<file path="config.mk">
export PLATFORM = asap7
export DESIGN_NAME = terrain_column_renderer
export DESIGN_NICKNAME = d
export VERILOG_FILES = /design/src/rtl/terrain_column_renderer.sv
export SDC_FILE = /design/constraint.sdc
export NUM_CORES = 1
export LEC_CHECK = 0
export ABC_CLOCK_PERIOD_IN_PS = 300
export BUFFER_PORTS_ARGS = -buffer_cell BUFx4_ASAP7_75t_R
export CORE_UTILIZATION = 51
export CORNER = TC
export CTS_CLUSTER_SIZE = 12
export DETAILED_ROUTE_END_ITERATION = 10
export PLACE_DENSITY = 0.77
export SLEW_MARGIN = 0
export SYNTH_ARGS = -nofsm -noshare
export SYNTH_HDL_FRONTEND = slang
export SYNTH_SLANG_ARGS = --single-unit
</file>
<file path="constraint.sdc">
# times in ps, capacitances in fF
create_clock -name clock -period 300 [get_ports clock]
set_clock_uncertainty 10 [all_clocks]
set_input_delay 60 -clock clock [delete_from_list [all_inputs] [get_ports clock]]
set_output_delay 60 -clock clock [all_outputs]
set_load 5 [all_outputs]
</file>
<file path="src/rtl/terrain_column_renderer.sv">
// terrain_column_renderer: walks the screen-height RAM each frame and streams column-major sky/ground pixels.
// Optional build macro RENDER_SURFACE_EN marks the top ground pixel of each column with SURF_COL.
module terrain_column_renderer #(
    parameter int          SCR_W    = 160,
    parameter int          SCR_H    = 120,
    parameter logic [2:0]  SKY_COL  = 3'b001,
    parameter logic [2:0]  GND_COL  = 3'b010,
    parameter logic [2:0]  SURF_COL = 3'b111
) (
    input  logic        clock,
    input  logic        reset,
    input  logic        start,
    output logic [9:0]  ram_addr,
    input  logic [8:0]  ram_q,
    output logic [7:0]  x,
    output logic [6:0]  y,
    output logic [2:0]  colour,
    output logic        plot,
    output logic        busy,
    output logic        done
);
    typedef enum logic [2:0] {IDLE, FETCH, LATCH, DRAW, FINISH} state_t;

    state_t      state_q, state_d;
    logic [7:0]  col_q, col_d;
    logic [6:0]  row_q, row_d;
    logic [8:0]  h_q, h_d;
    logic [9:0]  ram_addr_q, ram_addr_d;
    logic [7:0]  x_q, x_d;
    logic [6:0]  y_q, y_d;
    logic [2:0]  colour_q, colour_d;
    logic        plot_q, plot_d;
    logic        busy_q, busy_d;
    logic        done_q, done_d;
    logic [8:0]  thresh;
    logic        ground;
    logic        surface;
    logic [2:0]  pix_col;

    always_comb begin
        // h is saturated to SCR_H, so the threshold never wraps
        thresh = 9'(SCR_H) - h_q;
        ground = {2'b00, row_q} >= thresh;
`ifdef RENDER_SURFACE_EN
        surface = ({2'b00, row_q} == thresh) && (h_q != 9'd0);
`else
        surface = 1'b0;
`endif
        pix_col = surface ? SURF_COL : (ground ? GND_COL : SKY_COL);
        state_d    = state_q;
        col_d      = col_q;
        row_d      = row_q;
        h_d        = h_q;
        ram_addr_d = ram_addr_q;
        x_d        = x_q;
        y_d        = y_q;
        colour_d   = colour_q;
        plot_d     = plot_q;
        busy_d     = busy_q;
        done_d     = 1'b0;
        case (state_q)
            IDLE: begin
                plot_d = 1'b0;
                busy_d = 1'b0;
                if (start) begin
                    col_d      = 8'd0;
                    ram_addr_d = 10'd0;
                    busy_d     = 1'b1;
                    state_d    = FETCH;
                end
            end
            FETCH: begin
                plot_d  = 1'b0;
                state_d = LATCH;
            end
            LATCH: begin
                h_d     = (ram_q >= 9'(SCR_H)) ? 9'(SCR_H) : ram_q;
                row_d   = 7'd0;
                y_d     = 7'd0;
                state_d = DRAW;
            end
            DRAW: begin
                plot_d   = 1'b1;
                x_d      = col_q;
                y_d      = row_q;
                colour_d = pix_col;
                if (row_q == 7'(SCR_H - 1)) begin
                    if (col_q == 8'(SCR_W - 1)) begin
                        state_d = FINISH;
                    end else begin
                        col_d      = col_q + 8'd1;
                        ram_addr_d = {2'b00, col_q + 8'd1};
                        state_d    = FETCH;
                    end
                end else begin
                    row_d = row_q + 7'd1;
                end
            end
            FINISH: begin
                plot_d  = 1'b0;
                done_d  = 1'b1;
                busy_d  = 1'b0;
                state_d = IDLE;
            end
            default: state_d = IDLE;
        endcase
    end

    always_ff @(posedge clock) begin
        if (!reset) begin
            state_q    <= IDLE;
            col_q      <= 8'd0;
            row_q      <= 7'd0;
            h_q        <= 9'd0;
            ram_addr_q <= 10'd0;
            x_q        <= 8'd0;
            y_q        <= 7'd0;
            colour_q   <= 3'd0;
            plot_q     <= 1'b0;
            busy_q     <= 1'b0;
            done_q     <= 1'b0;
        end else begin
            state_q    <= state_d;
            col_q      <= col_d;
            row_q      <= row_d;
            h_q        <= h_d;
            ram_addr_q <= ram_addr_d;
            x_q        <= x_d;
            y_q        <= y_d;
            colour_q   <= colour_d;
            plot_q     <= plot_d;
            busy_q     <= busy_d;
            done_q     <= done_d;
        end
    end

    assign ram_addr = ram_addr_q;
    assign x        = x_q;
    assign y        = y_q;
    assign colour   = colour_q;
    assign plot     = plot_q;
    assign busy     = busy_q;
    assign done     = done_q;
endmodule

</file>
==> Word-level counts from Yosys, hierarchy flattened <==
Index checks and enable logic that the tools add are counted.
Widths: inputs -> output; s select.
{ "op_classes": {"addsub": 3, "n_lt_le_gt_ge": 2, "n_eq_ne": 10, "n_mux": 21, "reduce_logical": 9} }
{ "op_table": {"columns": ["cell", "count"], "rows": [
  ["$mux 10", 3],
  ["$pmux 7 s2", 2],
  ["$mux 8", 3],
  ["$pmux 10 s2", 1],
  ["$pmux 8 s2", 1],
  ["$pmux 3 s4", 1],
  ["$ge 7x9->1", 1],
  ["$ge 9x7->1 const B", 1],
  ["$mux 3", 3],
  ["$mux 9", 1],
  ["$sub 7x9->9 const A", 1],
  ["$add 8x1->8 const B", 1],
  ["$eq 8x8->1 const B", 1],
  ["$ne 2x2->1 const B", 4],
  ["$reduce_bool 2->1", 4],
  ["$add 7x1->7 const B", 1],
  ["$eq 7x7->1 const B", 1],
  ["$mux 7", 1],
  ["$eq 3x2->1 const B", 2],
  ["$pmux 1 s2", 2],
  ["$reduce_and 2->1", 2],
  ["$reduce_and 4->1", 1],
  ["$eq 3x1->1 const B", 1],
  ["$eq 3x3->1 const B", 1],
  ["other kinds (4)", 5]
]} }
{ "totals": {"reg_bits": 58, "inputBits": 12, "out_inout_bits": 31, "word_cells": 56} }

==> Depth between registers and ports, before layout <==
Gate-level depths: netlist of the first run.
{ "depth": {"ltp_word": 4, "ltp_mapped": 7, "depth_no_buf": 6} }

==> Worst setup path after synthesis of the first run <==
OpenSTA, ideal clock, no wires.
{ "synth_path": {"path_kind": "flip-flop to flip-flop", "from": "reg row_q[1]", "to": "reg ram_addr_q[1] (netlist: ram_addr[1])", "setup_ps": 20.2, "arrival_ps": 296.9, "required_time_ps": 269.8, "path_slack_ps": -27.1, "path_stages_with_launch": 8, "n_path_buf": 1, "period_less_slack_ps": 327.1, "path_cell_list": "DFFHQNx1 OR3x1 OR5x1 BUFx3 AOI221x1 OAI21x1 OAI21x1 AND3x2"} }
{ "synth_via": {"elab_chain_cells": 3} }
{ "synth_lines": {"columns": ["element", "line_no", "rtl"], "rows": [
  ["start, declared", "26", "logic [6:0] row_q, row_d;"],
  ["start signal, assigned", "125", "row_q <= row_d;"],
  ["$eq 7x7->1", "87", "if (row_q == 7'(SCR_H - 1)) begin"],
  ["$ne 2x2->1 (no source line)", null, null],
  ["$reduce_and 4->1 (no source line)", null, null],
  ["end signal, assigned", "127", "ram_addr_q <= ram_addr_d;"],
  ["end, declared", "28", "logic [9:0] ram_addr_q, ram_addr_d;"]
]} }
Every way passes these cells.
A chain may end at the register's enable or synchronous reset.

==> Worst setup path in the final report of the first run <==
{ "layout_path": {"from": "reg row_q[1]", "to": "reg ram_addr_q[0] (netlist: ram_addr[0])"} }
The elaborated chain is that of the path after synthesis.

==> results.txt, run 1 <==
* Proportion of synthesized flip-flops having asynchronous set or reset: 0%
- For this run, the top clock speed supported by timing is 3300 MHz.
- Die Y: 10.2 um
- Biggest fanout along the worst timing path: 5
- After the last flow step, the layout net total stands at 355.
- Least setup slack across all paths after layout: -3.31 ps
* CTS buffer count: 5
- The critical path in this run is classified as flop to flop.
- The pre-antenna-repair detailed-routing pass consisted of 2 iterations.
- Final global-route overflow total: 0
- The routed layout has 2,652 vias.
- The run finished, with violations left.
* Sequential power share: 34.5%
- In this run the number of H-tree levels came out at 2.
* Buffers added on ports: 39
- FF-to-FF setup slack: -3 ps
- Final-report setup violation count: 5
* # Max-Cap Violations: 0
* Switch share: 35.5%
* Synthesized area per cell: 0.125 um^2
- The number of gates resized after CTS was 0.
* Hold path cells: 2
- Power share of the combinational group: 47.0%
* Static leakage: 0.0461 uW
- The startpoint identified for the worst hold timing path is ram_q[1].
- Cell area power density: 16,100 nW/um^2
- Total power: 697 uW
- Share of the core filled with cells: around two thirds
- Across all hold checks on the routed design, the worst slack comes to 13.5 ps.
* Core box area: around 63 um^2
* Post-detailed-route via-to-cell ratio: 6.60
- At the later pin of the worst-skew pair, clock insertion delay measures 58 ps.
- The startpoint identified for the worst register-to-register timing path is row_q[1].
- Maximum number of pins on one net before global-route repair: 37
* Wirelength, routed: slightly below 700 um
* Maximum count of clock buffers along a single path: 2
- The count of cells in the finished layout, fillers not included, comes to about 400.
- The count of final max-slew check failures came to 0.
- During I/O placement, the number of pins put on the boundary was 43.
- Worst VDD drop: roughly 4.5 mV
* Routability Congestion: about 0.53
* DR DRC count: 0
* Overall die area: 103 um^2
* Worst Path Required: about 340 ps
* Cell variety after synth: 31
- Classification of the worst-slack hold path: input pin to flop
- Number of placement rows: 29
* Endpoint class of the critical path: flop
* Design Area, Final: about 43 um^2
- Layout cell share with drive strength beyond 1: 45.3%
- Total length of routed M3 wires: roughly 340 um
* Drt first-iter violations: 67
- Routed length on M4: about 50 um
- Data on the critical path arrives at its endpoint at about 340 ps.
* Setup repair after global routing missed its margin: true
- The analysis attributes to net switching a power of 247 uW.
- M2 WL: 254 um
- The clock network accounts for 18.5% of the total power.
- Antenna viol nets, final: 0
- Final hold violation count: 0
- The internal portion of the total power is 450 uW.
- Detailed placement finished with a half-perimeter wire length of 499 um.
- Cells after synthesis: 272
- Clock-pin slew was measured on the worst setup and hold paths at 48 ps.
* Transition at the pin with the smallest max-transition slack: 76.6 ps
* Routed length per instance: 1.68 um
- Synthesized flop and latch total: between 40 and 50
- The initial utilization of the core area, before any placement, comes to 53.7%.
* Width of the die: between 10 and 15 um
* Ant. Diodes: 0
- Reg-to-Reg End: ram_addr[0]
- After clock tree synthesis, the flow added hold-fix buffers numbering 0.
* Clk root buf: BUFx2
- Instance count after placement with tap cells included: roughly 380
* Via count of the first global-routing pass: 2,502
- Global routing used 8.41% of the available tracks across all layers.
* Clock tree from TritonCTS: done
- Top FF cell, synth: DFFHQNx1
- For this run, the number of Yosys warnings is 1.
- The checks that failed: negative setup slack.
- Cell area after placement: around 40 um^2
- Global-route wire length before repair: 1110 um
* Area Overhead vs Synth: 27.1%
* Syn Std Cell Area: around 34 um^2
- Measured in cells, the most critical reg-to-reg path has a length of 7.
* Critical path startpoint category: flop
* Shortest period the worst path allows: 303 ps
- After layout, the worst path uses 101% of the clock period.
- The worst hold path terminates at h_q[1].
* Sinks on the clock net: 45
- Relative slew slack: between 70% and 80%
- Seq/Total Area, Yosys: 38.6%
==> area by class of cell <==
type / instances / area, um^2
flip-flops and latches: 45 / 13.1
fillers: 330 / 20.2
tie cells: 3 / 0.131
clock buffers: 7 / 1.01
clock inverters: 1 / 0.117
well taps: 58 / 1.69
inverters: 47 / 2.06
multi-input cells: 162 / 17.5
repair buffers: 79 / 7.60
==> logic make-up (layout without fill, tap and decap cells) <==
| family | count (synthesis) | after routing | share of synthesized area (%) |
|---|---|---|---|
| flip-flops | 45 | 45 | 38.6 |
| buffers and inverters | 64 | 134 | 9.81 |
| XOR/XNOR | 6 | 6 | 2.83 |
| AO/OA/AOI/OAI | 67 | 67 | 24.7 |
| other | 1 | 3 | 0.129 |
| AND/OR/NAND/NOR | 89 | 89 | 24.0 |
==> through the flow <==
step | setup slack [ps] | setup TNS (ps)
after floorplan | -20.9 | -98.3
after global placement | -2.83 | -5.56
after detailed placement | -9.62 | -21.3
after CTS | -1.51 | -1.65
after global routing | -9.51 | -46.0
final | -3.31 | -8.40
==> worst max-delay path, cell delays in order (launching register included) <==
cell	delay, ps
DFFHQNx1	62
OR3x1	33
OR5x1	56
AOI221x1	32
BUFx3	26
AND4x2	35
AO21x1	16
AND2x2	19
==> placed cells by master, fill, tap and decap left out <==
cell and count:
INVx1 47, DFFHQNx1 45, BUFx4 39, BUFx3 38, AND2x2 20, OA211x2 20, NAND2x1 13, OR3x1 11
AND3x1 9, OR4x1 9, OAI21x1 9, OA21x2 9, AND4x1 8, NOR2x1 8, AO21x1 6, OR2x2 6
XNOR2x2 5, AO22x1 5, BUFx2 5, AO32x1 4, AO221x1 3, OAI22x1 3, OA31x2 3, TIELOx1 3
OR5x1 2, AOI211x1 2, AND3x2 2, BUFx6f 2, AOI221x1 1, XOR2x2 1, OA33x2 1, AO31x2 1
AND4x2 1, INVx6 1, BUFx24 1, BUFx10 1
==> per-layer routing <==
metal | share of wire, % | track usage [%] | up-vias
M7 | 0 | 0 | -
M6 | 0 | 0 | 0
M5 | 3.9 | 2.64 | 0
M4 | 7.6 | 2.30 | 35
M3 | 51 | 17.8 | 137
M2 | 38 | 18.0 | 1407
M1 | - | - | 1073
==> power by group through the flow <==
stage               clock [uW]  sequential (uW)  combinational, uW
floorplan                    0              248                212
global placement             0              250                276
detailed placement           0              250                278
CTS                        130              240                314
global route               136              242                342
finish                     129              240                328
==> registers in the layout (all words and copies together) (netlist names) <==
register  flops
x             8
done          1
colour        2
busy          1
ram_addr      8
row_q         7
plot          1
state_q       3
h_q           7
y             7
==> worst max path at each step <==
stage | from | to | slack, ps | cells after the start
3_5_place_dp | state_q[0] | ram_addr[2] | -10 | 6
6_report | row_q[1] | ram_addr[0] | -3 | 7
4_1_cts | row_q[1] | ram_addr[0] | -2 | 7
3_3_place_gp | state_q[0] | ram_addr[2] | -3 | 6
5_1_grt | row_q[1] | ram_addr[2] | -10 | 7
2_1_floorplan | row_q[1] | ram_addr[1] | -21 | 7
==> synthesized netlist by cell type, types with 2 or more instances <==
cell,number,share of area (%)
OA211x2,20,6.9
OR5x1,2,0.69
AND4x1,8,2.4
OR4x1,9,2.7
AO32x1,4,1.4
AND2x2,20,5.1
AO221x1,3,1.3
OR2x2,6,1.5
AND3x1,9,2.3
OAI22x1,3,1.3
OA21x2,9,2.7
AO21x1,6,1.5
NAND2x1,13,3.3
OAI21x1,9,3.1
DFFHQNx1,45,39
AOI211x1,2,1.0
OR3x1,11,2.8
AND3x2,2,0.60
BUFx2,14,3.0
NOR2x1,8,2.1
BUFx3,3,0.77
OA31x2,3,1.9
AO22x1,5,1.9
INVx1,47,6.0
XNOR2x2,5,2.4
==> what timing repair did <==
item,CTS,global route
setup buffers,7,5
pin swaps,2,3
cloned,0,0
endpoints found under the setup margin,7,8
Note: power is estimated with default switching activity, not from simulation.
==> inputs of run 2 (changes only) <==
--- a/config.mk
+++ b/config.mk
@@ -16,3 +16,4 @@
 export SYNTH_ARGS = -nofsm -noshare
 export SYNTH_HDL_FRONTEND = slang
 export SYNTH_SLANG_ARGS = --single-unit
+export TNS_END_PERCENT = 10
==> results.txt, run 2 (synthesized netlist as in run 1, its figures left out) <==
- Run status: finished clean
- By startpoint and endpoint, the worst setup path is classified as flop to flop.
- The first detailed-routing pass ran for 4 iterations.
* H-Tree Depth: 2
- Among cell families on the critical path, the largest total delay comes from simple AND/OR/NAND/NOR gates.
- Sink of the worst hold path: h_q[2]
- Together, buffers and inverters on the worst path number 1.
- Routed length on M4: between 60 and 70 um
- Beginning of the worst hold path: ram_q[2]
- Buffers inserted during clock tree synthesis total 5.
* Cell area power density: 16,000 nW/um^2
- The worst register-to-register path has a depth of 6.
* Routability Congestion: 0.533
* Worst VDD drop: 5.86 mV
- For this run, the total global-route usage over all layers was measured as approximately 8.6%.
- Switching power: 242 uW
- After clock tree synthesis, the clock-pin slew on the worst setup and hold paths is 44 ps.
- The count of final max-slew check failures was 0.
- Counting along the longest clock path gives a buffer depth of 2.
- For this run, the slowest stage of the critical path takes 63 ps.
* Via count of the first global-routing pass: 2,512
- Power share of the combinational group: a little over two fifths
- Width of the die: between 10 and 15 um
* Maximum number of pins on one net before global-route repair: 37
- Using the TritonRoute via totals, the vias-per-cell ratio works out to approximately 6.6.
- Initial core utilization: 53.7%
- The repair_antennas step left the layout with diodes totalling 0.
- Switch share: 35.8%
- Total length of routed M3 wires: roughly 340 um
- Overall die area: 103 um^2
- Before CTS, the worst setup slack after placement is -1.53 ps.
* # Max-Cap Violations: 0
* Fmax: 3340 MHz
* Final-stage net count: 344
* P_int: 434 uW
- The worst register-to-register path ends at state_q[0].
- After floorplanning, the core was divided into 29 placement rows.
- RR Startpoint: row_q[1]
- Worst Path Required: between 300 and 400 ps
* Core box area: between 60 and 70 um^2
* Sequential power share: 36.0%
- Crit share post-route: 99.8%
- Clock Power Share: between 20% and 30%
- FF-to-FF setup slack: ~0.54 ps
- Final-report setup violation count: 0
- The slowest stage of the critical path belongs to the cell DFFHQNx1.
- In this run the tightest slew margin relative to its limit is 75.9%.
- Relative to the synthesized area, the layout overhead comes to 24.6%.
- Global-route wire length before repair: 1120 um
- Critical path startpoint category: flop
- Cells with a size suffix above 1 make up a little over two fifths of the layout.
* Wirelength, routed: 685 um
- I/O pin cnt: 43
* Shortest period the worst path allows: between 200 and 300 ps
- Counting instances, the worst hold path has a depth of 2.
* Clock latency of the later-clocked register in the worst-skew pair: 57 ps
- Biggest fanout along the worst timing path: 4
- Summed over all layers, the global routing overflow is 0.
- Die Y: 10.2 um
- The detailed router placed 2,583 vias in this run.
- Routed length per instance: 1.75 um
- Arrival time of the worst setup path: 333 ps
- Input and output buffers added on the ports amount to 39.
* Drt first-iter violations: 42
- The tree built by TritonCTS fans out to 45 sinks.
- In the routed design, unresolved DRC markers number 0.
- Instance count after placement with tap cells included: 380
* Setup repair after global routing missed its margin: true
* Clk root buf: BUFx2
* Worst hold slack across all endpoints: roughly 15 ps
- Clock tree from TritonCTS: done
- In this run the remaining antenna-violating nets after routing total 0.
- For this design, the CTS-stage hold fixing added 0 buffers.
* Classification of the worst-slack hold path: input pin to flop
* Ordered list of cells on the worst path: OR3x1 -> OR5x1 -> AOI221x1 -> BUFx3 -> AO21x1 -> AND4x1
- M2 WL: approximately 250 um
* Non-Filler Instances: between 300 and 400
- Endpoint class of the critical path: flop
- In the layout the commonest cells are INVx1, DFFHQNx1, BUFx4.
- After legalization and detailed placement, the total HPWL measured just over 500 um.
- The number of hold violations in the final report came to 0.
- Most common cell after layout, fill and taps aside: INVx1
- Summed over all cells, the static leakage comes to 0.0447 uW.
- Least setup slack across all paths after layout: 0.537 ps
- Transition at the pin with the smallest max-transition slack: a little under 80 ps
run 2: cell type report:
cell class / count / area [um^2]
clock buffers: 8 / 1.31
fillers: 333 / 21.0
inverters: 47 / 2.07
multi-input cells: 163 / 17.6
flip-flops and latches: 45 / 13.1
well taps: 58 / 1.69
tie cells: 3 / 0.131
repair buffers: 67 / 6.43
run 2: worst max path at each step:
stage | start | slack (ps) | endpoint | depth (start not counted)
2_1_floorplan | row_q[1] | -21 | ram_addr[1] | 7
3_3_place_gp | state_q[1] | 4 | ram_addr[1] | 6
3_5_place_dp | state_q[1] | -2 | ram_addr[2] | 6
4_1_cts | row_q[1] | 3 | state_q[0] | 6
5_1_grt | row_q[1] | -4 | state_q[0] | 6
6_report | row_q[1] | 0.5 | state_q[0] | 6
run 2: routing by layer:
| layer | vias to the layer above | GRT usage, % |
|---|---|---|
| M1 | 1053 | - |
| M2 | 1349 | 18.2 |
| M3 | 140 | 17.6 |
| M4 | 39 | 2.58 |
| M5 | 2 | 3.23 |
| M6 | 0 | 0 |
| M7 | - | 0 |
run 2: per-stage QoR:
| stage | total power (uW) | utilization [%] | TNS (ps) | cell area (um^2) |
|---|---|---|---|---|
| 2_1_floorplan | 461 | - | -99.1 | 34.1 |
| 3_3_place_gp | 524 | 64.3 | 0 | 40.8 |
| 3_5_place_dp | 527 | 64.3 | -2.09 | 40.8 |
| 4_1_cts | 675 | 66.6 | 0 | 42.2 |
| 5_1_grt | 696 | 66.9 | -6.00 | 42.4 |
| 6_report | 677 | 66.9 | 0 | 42.4 |
run 2: worst reg2reg max path: cells and delay by family (launching register included):
family	cells	stage delay (ps)
buf+inv	1	30
simple gates	3	125
compound gates	2	58
flops	1	63
run 2: power by group through the flow:
stage | logic [uW] | clock network (uW) | registers, uW
6_report | 286 | 147 | 244
3_3_place_gp | 273 | 0 | 251
2_1_floorplan | 212 | 0 | 248
4_1_cts | 284 | 148 | 243
5_1_grt | 297 | 153 | 246
3_5_place_dp | 276 | 0 | 252
run 2: repair_timing:
item	4_1_cts	5_1_grt
resized for setup	0	2
gates cloned	1	0
setup buffers	0	2
setup endpoints to repair	2	8
pin swaps	1	5
